## config.mk

```make
export PLATFORM = ihp-sg13g2
export DESIGN_NAME = fifo_ptr_monitor_flat
export DESIGN_NICKNAME = d
export VERILOG_FILES = /design/src/rtl/fifo_mon_pkg.sv /design/src/rtl/fifo_ptr_monitor_if.sv /design/src/rtl/fifo_mon_channel.sv /design/src/rtl/fifo_ptr_monitor.sv /design/src/flat_wrapper.sv
export SDC_FILE = /design/constraint.sdc
export NUM_CORES = 1
export LEC_CHECK = 0
export ABC_AREA = 1
export CAP_MARGIN = 20
export CORE_MARGIN = 25
export CORE_UTILIZATION = 55
export DETAILED_ROUTE_END_ITERATION = 6
export DONT_BUFFER_PORTS = 1
export GPL_TIMING_DRIVEN = 0
export PLACE_DENSITY = 0.78
export SLEW_MARGIN = 40
export SYNTH_ARGS = -nofsm -noshare
export SYNTH_HDL_FRONTEND = slang
export SYNTH_SLANG_ARGS = --single-unit
```

## constraint.sdc

```tcl
create_clock -name clk -period 2.2 [get_ports clk]
set_input_delay 0.11 -clock clk [delete_from_list [all_inputs] [get_ports clk]]
set_output_delay 0.11 -clock clk [all_outputs]
set_load 0.02 [all_outputs]
```

## src/rtl/fifo_mon_pkg.sv

```systemverilog
// ---------------------------------------------------------------------------
// fifo_mon_pkg
// Shared definitions for the FIFO pointer monitor: the error vector width,
// the bit index of each error kind, the error vector type and small helper
// functions used by the monitor and its channel sub-module.
// ---------------------------------------------------------------------------
package fifo_mon_pkg;

   localparam int ERR_W        = 6;

   // Bit positions inside one channel's error vector
   localparam int ERR_FULL_MIS  = 0;
   localparam int ERR_EMPTY_MIS = 1;
   localparam int ERR_OVF       = 2;
   localparam int ERR_UNF       = 3;
   localparam int ERR_WR_GRAY   = 4;
   localparam int ERR_RD_GRAY   = 5;

   typedef logic [ERR_W-1:0] fifo_mon_err_t;

   // Binary to reflected Gray code conversion
   function automatic logic [31:0] bin2gray(input logic [31:0] bin);
      return bin ^ (bin >> 1);
   endfunction

   // Width of a channel index, never less than one bit
   function automatic int ch_width(input int num_ch);
      return (num_ch > 1) ? $clog2(num_ch) : 1;
   endfunction

endpackage

```

## src/rtl/fifo_ptr_monitor_if.sv

```systemverilog
// ---------------------------------------------------------------------------
// fifo_ptr_monitor_if
// Bundles the per-channel FIFO handshake, flag and Gray pointer signals that
// the monitor observes. Channel 0 occupies the LSBs of every vector.
//   p_write_en / p_write_full   : write request and full flag, one bit per channel
//   p_read_en  / p_read_empty   : read request and empty flag, one bit per channel
//   write_ptr_gray / read_ptr_gray : SIZE_LOG2+1 bit Gray pointer per channel
// Modports:
//   master : the FIFO side, drives all signals
//   slave  : the monitor side, observes all signals
// ---------------------------------------------------------------------------
interface fifo_ptr_monitor_if #(
   parameter int SIZE_LOG2 = 5,
   parameter int NUM_CH    = 2
);
   localparam int PW = SIZE_LOG2 + 1;

   logic [NUM_CH-1:0]    p_write_en;
   logic [NUM_CH-1:0]    p_write_full;
   logic [NUM_CH-1:0]    p_read_en;
   logic [NUM_CH-1:0]    p_read_empty;
   logic [NUM_CH*PW-1:0] write_ptr_gray;
   logic [NUM_CH*PW-1:0] read_ptr_gray;

   modport master (
      output p_write_en, p_write_full, p_read_en, p_read_empty,
      output write_ptr_gray, read_ptr_gray
   );

   modport slave (
      input p_write_en, p_write_full, p_read_en, p_read_empty,
      input write_ptr_gray, read_ptr_gray
   );

endinterface

```

## src/rtl/fifo_mon_channel.sv

```systemverilog
// ---------------------------------------------------------------------------
// fifo_mon_channel
// Per-channel part of the FIFO pointer monitor. Tracks a shadow occupancy
// from accepted writes/reads, remembers the previous Gray pointers and
// accepts, and produces this cycle's error bits (masked when mon_en=0).
// Optional macro: FIFO_MON_HWM_EN adds a high-water mark register; without
// it level_hwm is tied to zero.
// Ports:
//   clk, rst_n            : clock, asynchronous active-low reset
//   mon_en                : error bits are only raised while 1
//   hwm_clr               : synchronous clear of the high-water mark
//   write_en, write_full  : write request / full flag of this channel
//   read_en, read_empty   : read request / empty flag of this channel
//   write_ptr_gray, read_ptr_gray : current Gray pointers
//   level, level_hwm      : shadow occupancy and its high-water mark
//   err                   : error bits detected in the current cycle
// ---------------------------------------------------------------------------
module fifo_mon_channel
   import fifo_mon_pkg::*;
#(
   parameter int SIZE_LOG2 = 5
) (
   input  logic               clk,
   input  logic               rst_n,
   input  logic               mon_en,
   input  logic               hwm_clr,
   input  logic               write_en,
   input  logic               write_full,
   input  logic               read_en,
   input  logic               read_empty,
   input  logic [SIZE_LOG2:0] write_ptr_gray,
   input  logic [SIZE_LOG2:0] read_ptr_gray,
   output logic [SIZE_LOG2:0] level,
   output logic [SIZE_LOG2:0] level_hwm,
   output fifo_mon_err_t      err
);

   localparam int PW = SIZE_LOG2 + 1;
   localparam logic [PW-1:0] DEPTH = {1'b1, {SIZE_LOG2{1'b0}}};

   logic          wacc;
   logic          racc;
   logic          at_full;
   logic          at_empty;
   logic          prev_wacc;
   logic          prev_racc;
   logic [PW-1:0] prev_wgray;
   logic [PW-1:0] prev_rgray;
   logic [PW-1:0] wdelta;
   logic [PW-1:0] rdelta;
   fifo_mon_err_t err_raw;

   assign wacc     = write_en & ~write_full;
   assign racc     = read_en & ~read_empty;
   assign at_full  = (level == DEPTH);
   assign at_empty = (level == '0);
   assign wdelta   = prev_wgray ^ write_ptr_gray;
   assign rdelta   = prev_rgray ^ read_ptr_gray;

   // Error detection against the registered level. A pointer must move by
   // exactly one bit after an accepted op and must stay put otherwise.
   always_comb begin
      err_raw                = '0;
      err_raw[ERR_FULL_MIS]  = write_full != at_full;
      err_raw[ERR_EMPTY_MIS] = read_empty != at_empty;
      err_raw[ERR_OVF]       = wacc & ~racc & at_full;
      err_raw[ERR_UNF]       = racc & ~wacc & at_empty;
      err_raw[ERR_WR_GRAY]   = prev_wacc ? !$onehot(wdelta) : (wdelta != '0);
      err_raw[ERR_RD_GRAY]   = prev_racc ? !$onehot(rdelta) : (rdelta != '0);
      err                    = mon_en ? err_raw : '0;
   end

   // Shadow occupancy, saturating at both ends; simultaneous accepts cancel.
   always_ff @(posedge clk or negedge rst_n) begin
      if (!rst_n) begin
         level <= '0;
      end else if (wacc && !racc && !at_full) begin
         level <= level + 1'b1;
      end else if (racc && !wacc && !at_empty) begin
         level <= level - 1'b1;
      end
   end

   // Previous pointers and accepts follow the bus even while checks are off,
   // so re-enabling the monitor does not flag stale pointer history.
   always_ff @(posedge clk or negedge rst_n) begin
      if (!rst_n) begin
         prev_wgray <= '0;
         prev_rgray <= '0;
         prev_wacc  <= 1'b0;
         prev_racc  <= 1'b0;
      end else begin
         prev_wgray <= write_ptr_gray;
         prev_rgray <= read_ptr_gray;
         prev_wacc  <= wacc;
         prev_racc  <= racc;
      end
   end

`ifdef FIFO_MON_HWM_EN
   logic [PW-1:0] hwm_q;

   // High-water mark follows the registered level, so it lags a rise by one cycle.
   always_ff @(posedge clk or negedge rst_n) begin
      if (!rst_n) begin
         hwm_q <= '0;
      end else if (hwm_clr) begin
         hwm_q <= '0;
      end else if (level > hwm_q) begin
         hwm_q <= level;
      end
   end

   assign level_hwm = hwm_q;
`else
   logic unused_hwm_clr;
   assign unused_hwm_clr = hwm_clr;
   assign level_hwm      = '0;
`endif

endmodule

```

## src/rtl/fifo_ptr_monitor.sv

```systemverilog
// ---------------------------------------------------------------------------
// fifo_ptr_monitor
// Runtime checker for NUM_CH FIFO pointer/flag interfaces in one clock
// domain. One fifo_mon_channel per channel tracks occupancy and raises error
// bits; this level merges them into sticky bits, a saturating count of error
// cycles and a first-error record.
// Optional macro: FIFO_MON_HWM_EN enables per-channel high-water marks.
// Ports:
//   clk, rst_n     : clock, asynchronous active-low reset
//   mon_en         : 1 enables error checks; level tracking always runs
//   err_clr        : synchronous clear of sticky bits, count and first error
//   bus            : observed FIFO signals (fifo_ptr_monitor_if.slave)
//   level          : shadow occupancy per channel, ch0 in LSBs
//   level_hwm      : per-channel high-water mark (0 without the macro)
//   err_sticky     : per-channel sticky error bits, ch0 in LSBs
//   err_any        : registered OR of all sticky bits
//   err_count      : cycles with at least one new error, saturating
//   first_err_vld, first_err_ch, first_err_code : first-error record
// ---------------------------------------------------------------------------
module fifo_ptr_monitor
   import fifo_mon_pkg::*;
#(
   parameter  int SIZE_LOG2 = 5,
   parameter  int NUM_CH    = 2,
   parameter  int CNT_W     = 16,
   localparam int CH_W      = ch_width(NUM_CH),
   localparam int PW        = SIZE_LOG2 + 1
) (
   input  logic                    clk,
   input  logic                    rst_n,
   input  logic                    mon_en,
   input  logic                    err_clr,
   fifo_ptr_monitor_if.slave       bus,
   output logic [NUM_CH*PW-1:0]    level,
   output logic [NUM_CH*PW-1:0]    level_hwm,
   output logic [NUM_CH*ERR_W-1:0] err_sticky,
   output logic                    err_any,
   output logic [CNT_W-1:0]        err_count,
   output logic                    first_err_vld,
   output logic [CH_W-1:0]         first_err_ch,
   output fifo_mon_err_t           first_err_code
);

   fifo_mon_err_t           ch_err [NUM_CH];
   logic [NUM_CH*ERR_W-1:0] sticky_next;
   logic                    new_any;
   logic [CH_W-1:0]         first_ch_next;
   fifo_mon_err_t           first_code_next;

   for (genvar i = 0; i < NUM_CH; i++) begin : g_ch
      fifo_mon_channel #(
         .SIZE_LOG2 (SIZE_LOG2)
      ) u_ch (
         .clk            (clk),
         .rst_n          (rst_n),
         .mon_en         (mon_en),
         .hwm_clr        (err_clr),
         .write_en       (bus.p_write_en[i]),
         .write_full     (bus.p_write_full[i]),
         .read_en        (bus.p_read_en[i]),
         .read_empty     (bus.p_read_empty[i]),
         .write_ptr_gray (bus.write_ptr_gray[i*PW +: PW]),
         .read_ptr_gray  (bus.read_ptr_gray[i*PW +: PW]),
         .level          (level[i*PW +: PW]),
         .level_hwm      (level_hwm[i*PW +: PW]),
         .err            (ch_err[i])
      );
   end

   // Merge channel errors; scanning from the top down lets the lowest
   // erroring channel win the first-error record.
   always_comb begin
      sticky_next     = err_sticky;
      new_any         = 1'b0;
      first_ch_next   = '0;
      first_code_next = '0;
      for (int i = NUM_CH - 1; i >= 0; i--) begin
         sticky_next[i*ERR_W +: ERR_W] = err_sticky[i*ERR_W +: ERR_W] | ch_err[i];
         if (ch_err[i] != '0) begin
            new_any         = 1'b1;
            first_ch_next   = CH_W'(i);
            first_code_next = ch_err[i];
         end
      end
   end

   // Sticky bits and error counter; err_clr wins over same-cycle errors.
   always_ff @(posedge clk or negedge rst_n) begin
      if (!rst_n) begin
         err_sticky <= '0;
         err_count  <= '0;
         err_any    <= 1'b0;
      end else begin
         err_any <= |err_sticky;
         if (err_clr) begin
            err_sticky <= '0;
            err_count  <= '0;
         end else begin
            err_sticky <= sticky_next;
            if (new_any && (err_count != '1)) begin
               err_count <= err_count + 1'b1;
            end
         end
      end
   end

   // First-error record, frozen once valid until cleared.
   always_ff @(posedge clk or negedge rst_n) begin
      if (!rst_n) begin
         first_err_vld  <= 1'b0;
         first_err_ch   <= '0;
         first_err_code <= '0;
      end else if (err_clr) begin
         first_err_vld  <= 1'b0;
         first_err_ch   <= '0;
         first_err_code <= '0;
      end else if (!first_err_vld && new_any) begin
         first_err_vld  <= 1'b1;
         first_err_ch   <= first_ch_next;
         first_err_code <= first_code_next;
      end
   end

endmodule

```

## src/flat_wrapper.sv

```systemverilog
// flat-port wrapper written by rule: the top's interface ports become plain ports
module fifo_ptr_monitor_flat import fifo_mon_pkg::*;
#(
   parameter  int SIZE_LOG2 = 5,
   parameter  int NUM_CH    = 2,
   parameter  int CNT_W     = 16,
   localparam int CH_W      = ch_width(NUM_CH),
   localparam int PW        = SIZE_LOG2 + 1
)
  (clk, rst_n, mon_en, err_clr, level, level_hwm, err_sticky, err_any, err_count, first_err_vld, first_err_ch, first_err_code, bus_p_write_en, bus_p_write_full, bus_p_read_en, bus_p_read_empty, bus_write_ptr_gray, bus_read_ptr_gray);
  fifo_ptr_monitor_if #(.SIZE_LOG2(SIZE_LOG2), .NUM_CH(NUM_CH)) bus_i ();
  input  logic clk;
  input  logic rst_n;
  input  logic mon_en;
  input  logic err_clr;
  output logic [NUM_CH*PW-1:0] level;
  output logic [NUM_CH*PW-1:0] level_hwm;
  output logic [NUM_CH*ERR_W-1:0] err_sticky;
  output logic err_any;
  output logic [CNT_W-1:0] err_count;
  output logic first_err_vld;
  output logic [CH_W-1:0] first_err_ch;
  output fifo_mon_err_t first_err_code;
  input wire logic [$bits(bus_i.p_write_en)-1:0] bus_p_write_en;
  input wire logic [$bits(bus_i.p_write_full)-1:0] bus_p_write_full;
  input wire logic [$bits(bus_i.p_read_en)-1:0] bus_p_read_en;
  input wire logic [$bits(bus_i.p_read_empty)-1:0] bus_p_read_empty;
  input wire logic [$bits(bus_i.write_ptr_gray)-1:0] bus_write_ptr_gray;
  input wire logic [$bits(bus_i.read_ptr_gray)-1:0] bus_read_ptr_gray;
  assign bus_i.p_write_en = bus_p_write_en;
  assign bus_i.p_write_full = bus_p_write_full;
  assign bus_i.p_read_en = bus_p_read_en;
  assign bus_i.p_read_empty = bus_p_read_empty;
  assign bus_i.write_ptr_gray = bus_write_ptr_gray;
  assign bus_i.read_ptr_gray = bus_read_ptr_gray;
  fifo_ptr_monitor #(.SIZE_LOG2(SIZE_LOG2), .NUM_CH(NUM_CH), .CNT_W(CNT_W)) u_core (.clk(clk), .rst_n(rst_n), .mon_en(mon_en), .err_clr(err_clr), .bus(bus_i), .level(level), .level_hwm(level_hwm), .err_sticky(err_sticky), .err_any(err_any), .err_count(err_count), .first_err_vld(first_err_vld), .first_err_ch(first_err_ch), .first_err_code(first_err_code));
endmodule
```

==> impl_metrics.json <==
{
  "antenna_found_initial": 0,
  "gp_congestion": 0.531,
  "clkTransAtPathRegs_ns": 0.03,
  "first_global_vias": 3471,
  "synth.cell_area_sq_mm": 0.00754,
  "drc_errors": 0,
  "grt_pass1_wl_um": 23700,
  "critPathMaxStageDelay_ns": 0.25,
  "ys_ff_latch": 77,
  "critPathMaxFanout": 5,
  "drtPass1Iterations": 4,
  "dpl.cell_count": 534,
  "fin_total_pwr_uw": 3760,
  "fp-row-count": 30,
  "hp-class": "input port to flip-flop",
  "place_ws_ns": -0.113,
  "post-route-period-util": 0.982,
  "ant_nets": 0,
  "ir_drop_uv": 2620,
  "io_buffer_count": 0,
  "fillers": 623,
  "grt_max_degree": 78,
  "slew_headroom": 0.884,
  "dieArea_sq_mm": 0.0279,
  "die_h_um": 167,
  "final_common_cell": "nand2_1",
  "critical_path_required_ns": 2.42,
  "hold_slack_ns": 0.0217,
  "stdcell_count": 618,
  "cts_sinks": 77,
  "worstPathCellList": "nand2_2, nor3_2, nand4_1, nor3_2, nand4_1, nor3_2, nand3_1, buf_1, buf_1, buf_1, buf_1, buf_1, buf_1, buf_1, nand4_1, nand2_1",
  "clock_latency_ns": 0.33,
  "crit_family": "simple AND/OR/NAND/NOR gates",
  "die_x_um": 167,
  "antennaDiodeCount": 0,
  "violations": "max-fanout violations",
  "worst_setup_path_start_kind": "flip-flop",
  "multiInputGateArea_sq_mm": 0.00325,
  "cp-end-kind": "flip-flop",
  "slowest_stage": "dfrbpq_2",
  "drv_cap": 0,
  "fmax_mhz": 463,
  "drive_gt1_frac": 0.0939,
  "critical_path_class": "flip-flop to flip-flop",
  "dp_hpwl_um": 11300,
  "core-area_sq_mm": 0.0132,
  "drtIter0Drc": 244,
  "min_period_ns": 2.16,
  "nWellTaps": 0,
  "cp.arrival_ns": 2.38,
  "yosysSeqAreaShare": 0.500,
  "vias": 3604,
  "setup_viol": 0,
  "start_util": 0.570,
  "hold_viol": 0,
  "synth_cell_types": 23,
  "synth_cells": 514,
  "grt_overflow": 0,
  "synth_warnings": 1,
  "htree_num_levels": 4,
  "syn_to_final_growth_pct": 18.1,
  "vias_per_cell": 5.83,
  "worst_pin_slew_ns": 0.290,
  "setup_ws_ns": 0.0394,
  "drv_fanout": 1,
  "slew_viol_final": 0,
  "io_pins": 97,
  "cp_common_cell": "buf_1",
  "cp.buffers_inverters": 7,
  "nets": 653,
  "cts_tree": "done",
  "p_leak_uw": 0.329,
  "utilization": 0.673,
  "syn_avg_cell_area_sq_um": 14.7,
  "wire_per_inst_um": 26.0,
  "power_density_mw_per_mm2": 423,
  "cts_buffers": 17,
  "final_cell_mix": "nand2_1, dfrbpq_1, inv_1",
  "skew_ns": 0.00301,
  "grtUsageTotal": 0.0754,
  "cts-root-buf": "buf_4",
  "wl_um": 16000,
  "status": "finished, violations left",
  "clockBufferDepth": 2,
  "seqCellArea_sq_mm": 0.00378
}
-- cell families (layout without fill, tap and decap cells) --
kind of cell	Yosys count	in the layout	share of synthesized area
buffers and inverters	86	179	0.0719
AOI/OAI and AO/OA	59	59	0.0719
other	1	12	0.000962
xor gates and xnor gates	37	37	0.0712
DFF	77	77	0.500
and+or+nand+nor	254	254	0.284
-- sequential cells by signal, summed over array words and instances (netlist names) --
name and flops:
u_core.err_any 1, u_core.err_count 16, u_core.err_sticky 12, u_core.first_err_ch 1
u_core.first_err_code 6, u_core.first_err_vld 1, u_core.g_ch.u_ch.level 12, u_core.g_ch.u_ch.prev_racc 2
u_core.g_ch.u_ch.prev_rgray 12, u_core.g_ch.u_ch.prev_wacc 2, u_core.g_ch.u_ch.prev_wgray 12
-- report_power, final --
group,internal (uW),switching [uW]
Combinational,246,327
Sequential,2090,190
Clock,552,362
Total,2880,879
-- cell type report --
class,count,share of cell area
sequential,77,0.424
timing repair buffer,73,0.0945
clock buffer,17,0.0440
multi-input combinational,350,0.365
inverter,65,0.0397
buffer,21,0.0212
clock inverter,3,0.00183
tie,12,0.00978
-- routing by layer --
layer,vias up,GRT usage,wire length (um)
Metal5,-,0,0
Metal4,0,0.00319,571
Metal3,103,0.108,6500
Metal2,1623,0.201,8980
Metal1,1878,-,-
-- Yosys cell counts (all sizes together) --
cell type  instances  share of area
xnor2             21          0.040
buf               21          0.025
o21ai             26          0.031
nand4              7          0.010
nor2b             16          0.019
nand2b             8         0.0096
dfrbpq            77           0.50
xor2              16          0.031
nor4               5         0.0072
a21oi             31          0.037
or2                2         0.0024
nor2              56          0.054
a21o               2         0.0034
nor3              18          0.025
nand3             33          0.040
nand2            108           0.12
nand3b             1         0.0017
inv               65          0.047
tielo              1        0.00096
-- final timing paths --
| check | from | to | slack, ns | cells past startpoint |
|---|---|---|---|---|
| hold / removal | bus_p_read_empty[0] | u_core.err_sticky[1] | 0.02 | 4 |
| setup reg to reg | u_core.err_count[0] | u_core.err_count[0] | 0.04 | 16 |
| setup / recovery | u_core.err_count[0] | u_core.err_count[0] | 0.04 | 16 |
| max in group asynchronous | rst_n | u_core.err_sticky[0] | 1.21 | 4 |
| min in group asynchronous | rst_n | u_core.g_ch[0].u_ch.level[3] | 0.41 | 2 |
| hold reg to reg | u_core.err_count[2] | u_core.err_count[2] | 0.38 | 2 |
-- repair_timing --
action / 4_1_cts / 5_1_grt
endpoints found under the hold margin: 109 / 0
setup buffers: 2 / 16
setup endpoints to repair: 9 / 14
hold buffers: 34 / 0
pin swaps: 0 / 6
resized for setup: 0 / 9
-- per-stage QoR --
step	area (sq um)	setup TNS [ns]
final	8910	0
after global routing	8910	-0.442
after CTS	8670	0
after detailed placement	7690	-0.872
after global placement	7620	0
after floorplan	7620	0
-- tightest hold or removal path, stage by stage --
cell	delay [ns]
xnor2_1	0.07
nor2_1	0.05
nand2_1	0.05
o21ai_1	0.04
No activity file was read; power rests on OpenSTA's default activity.
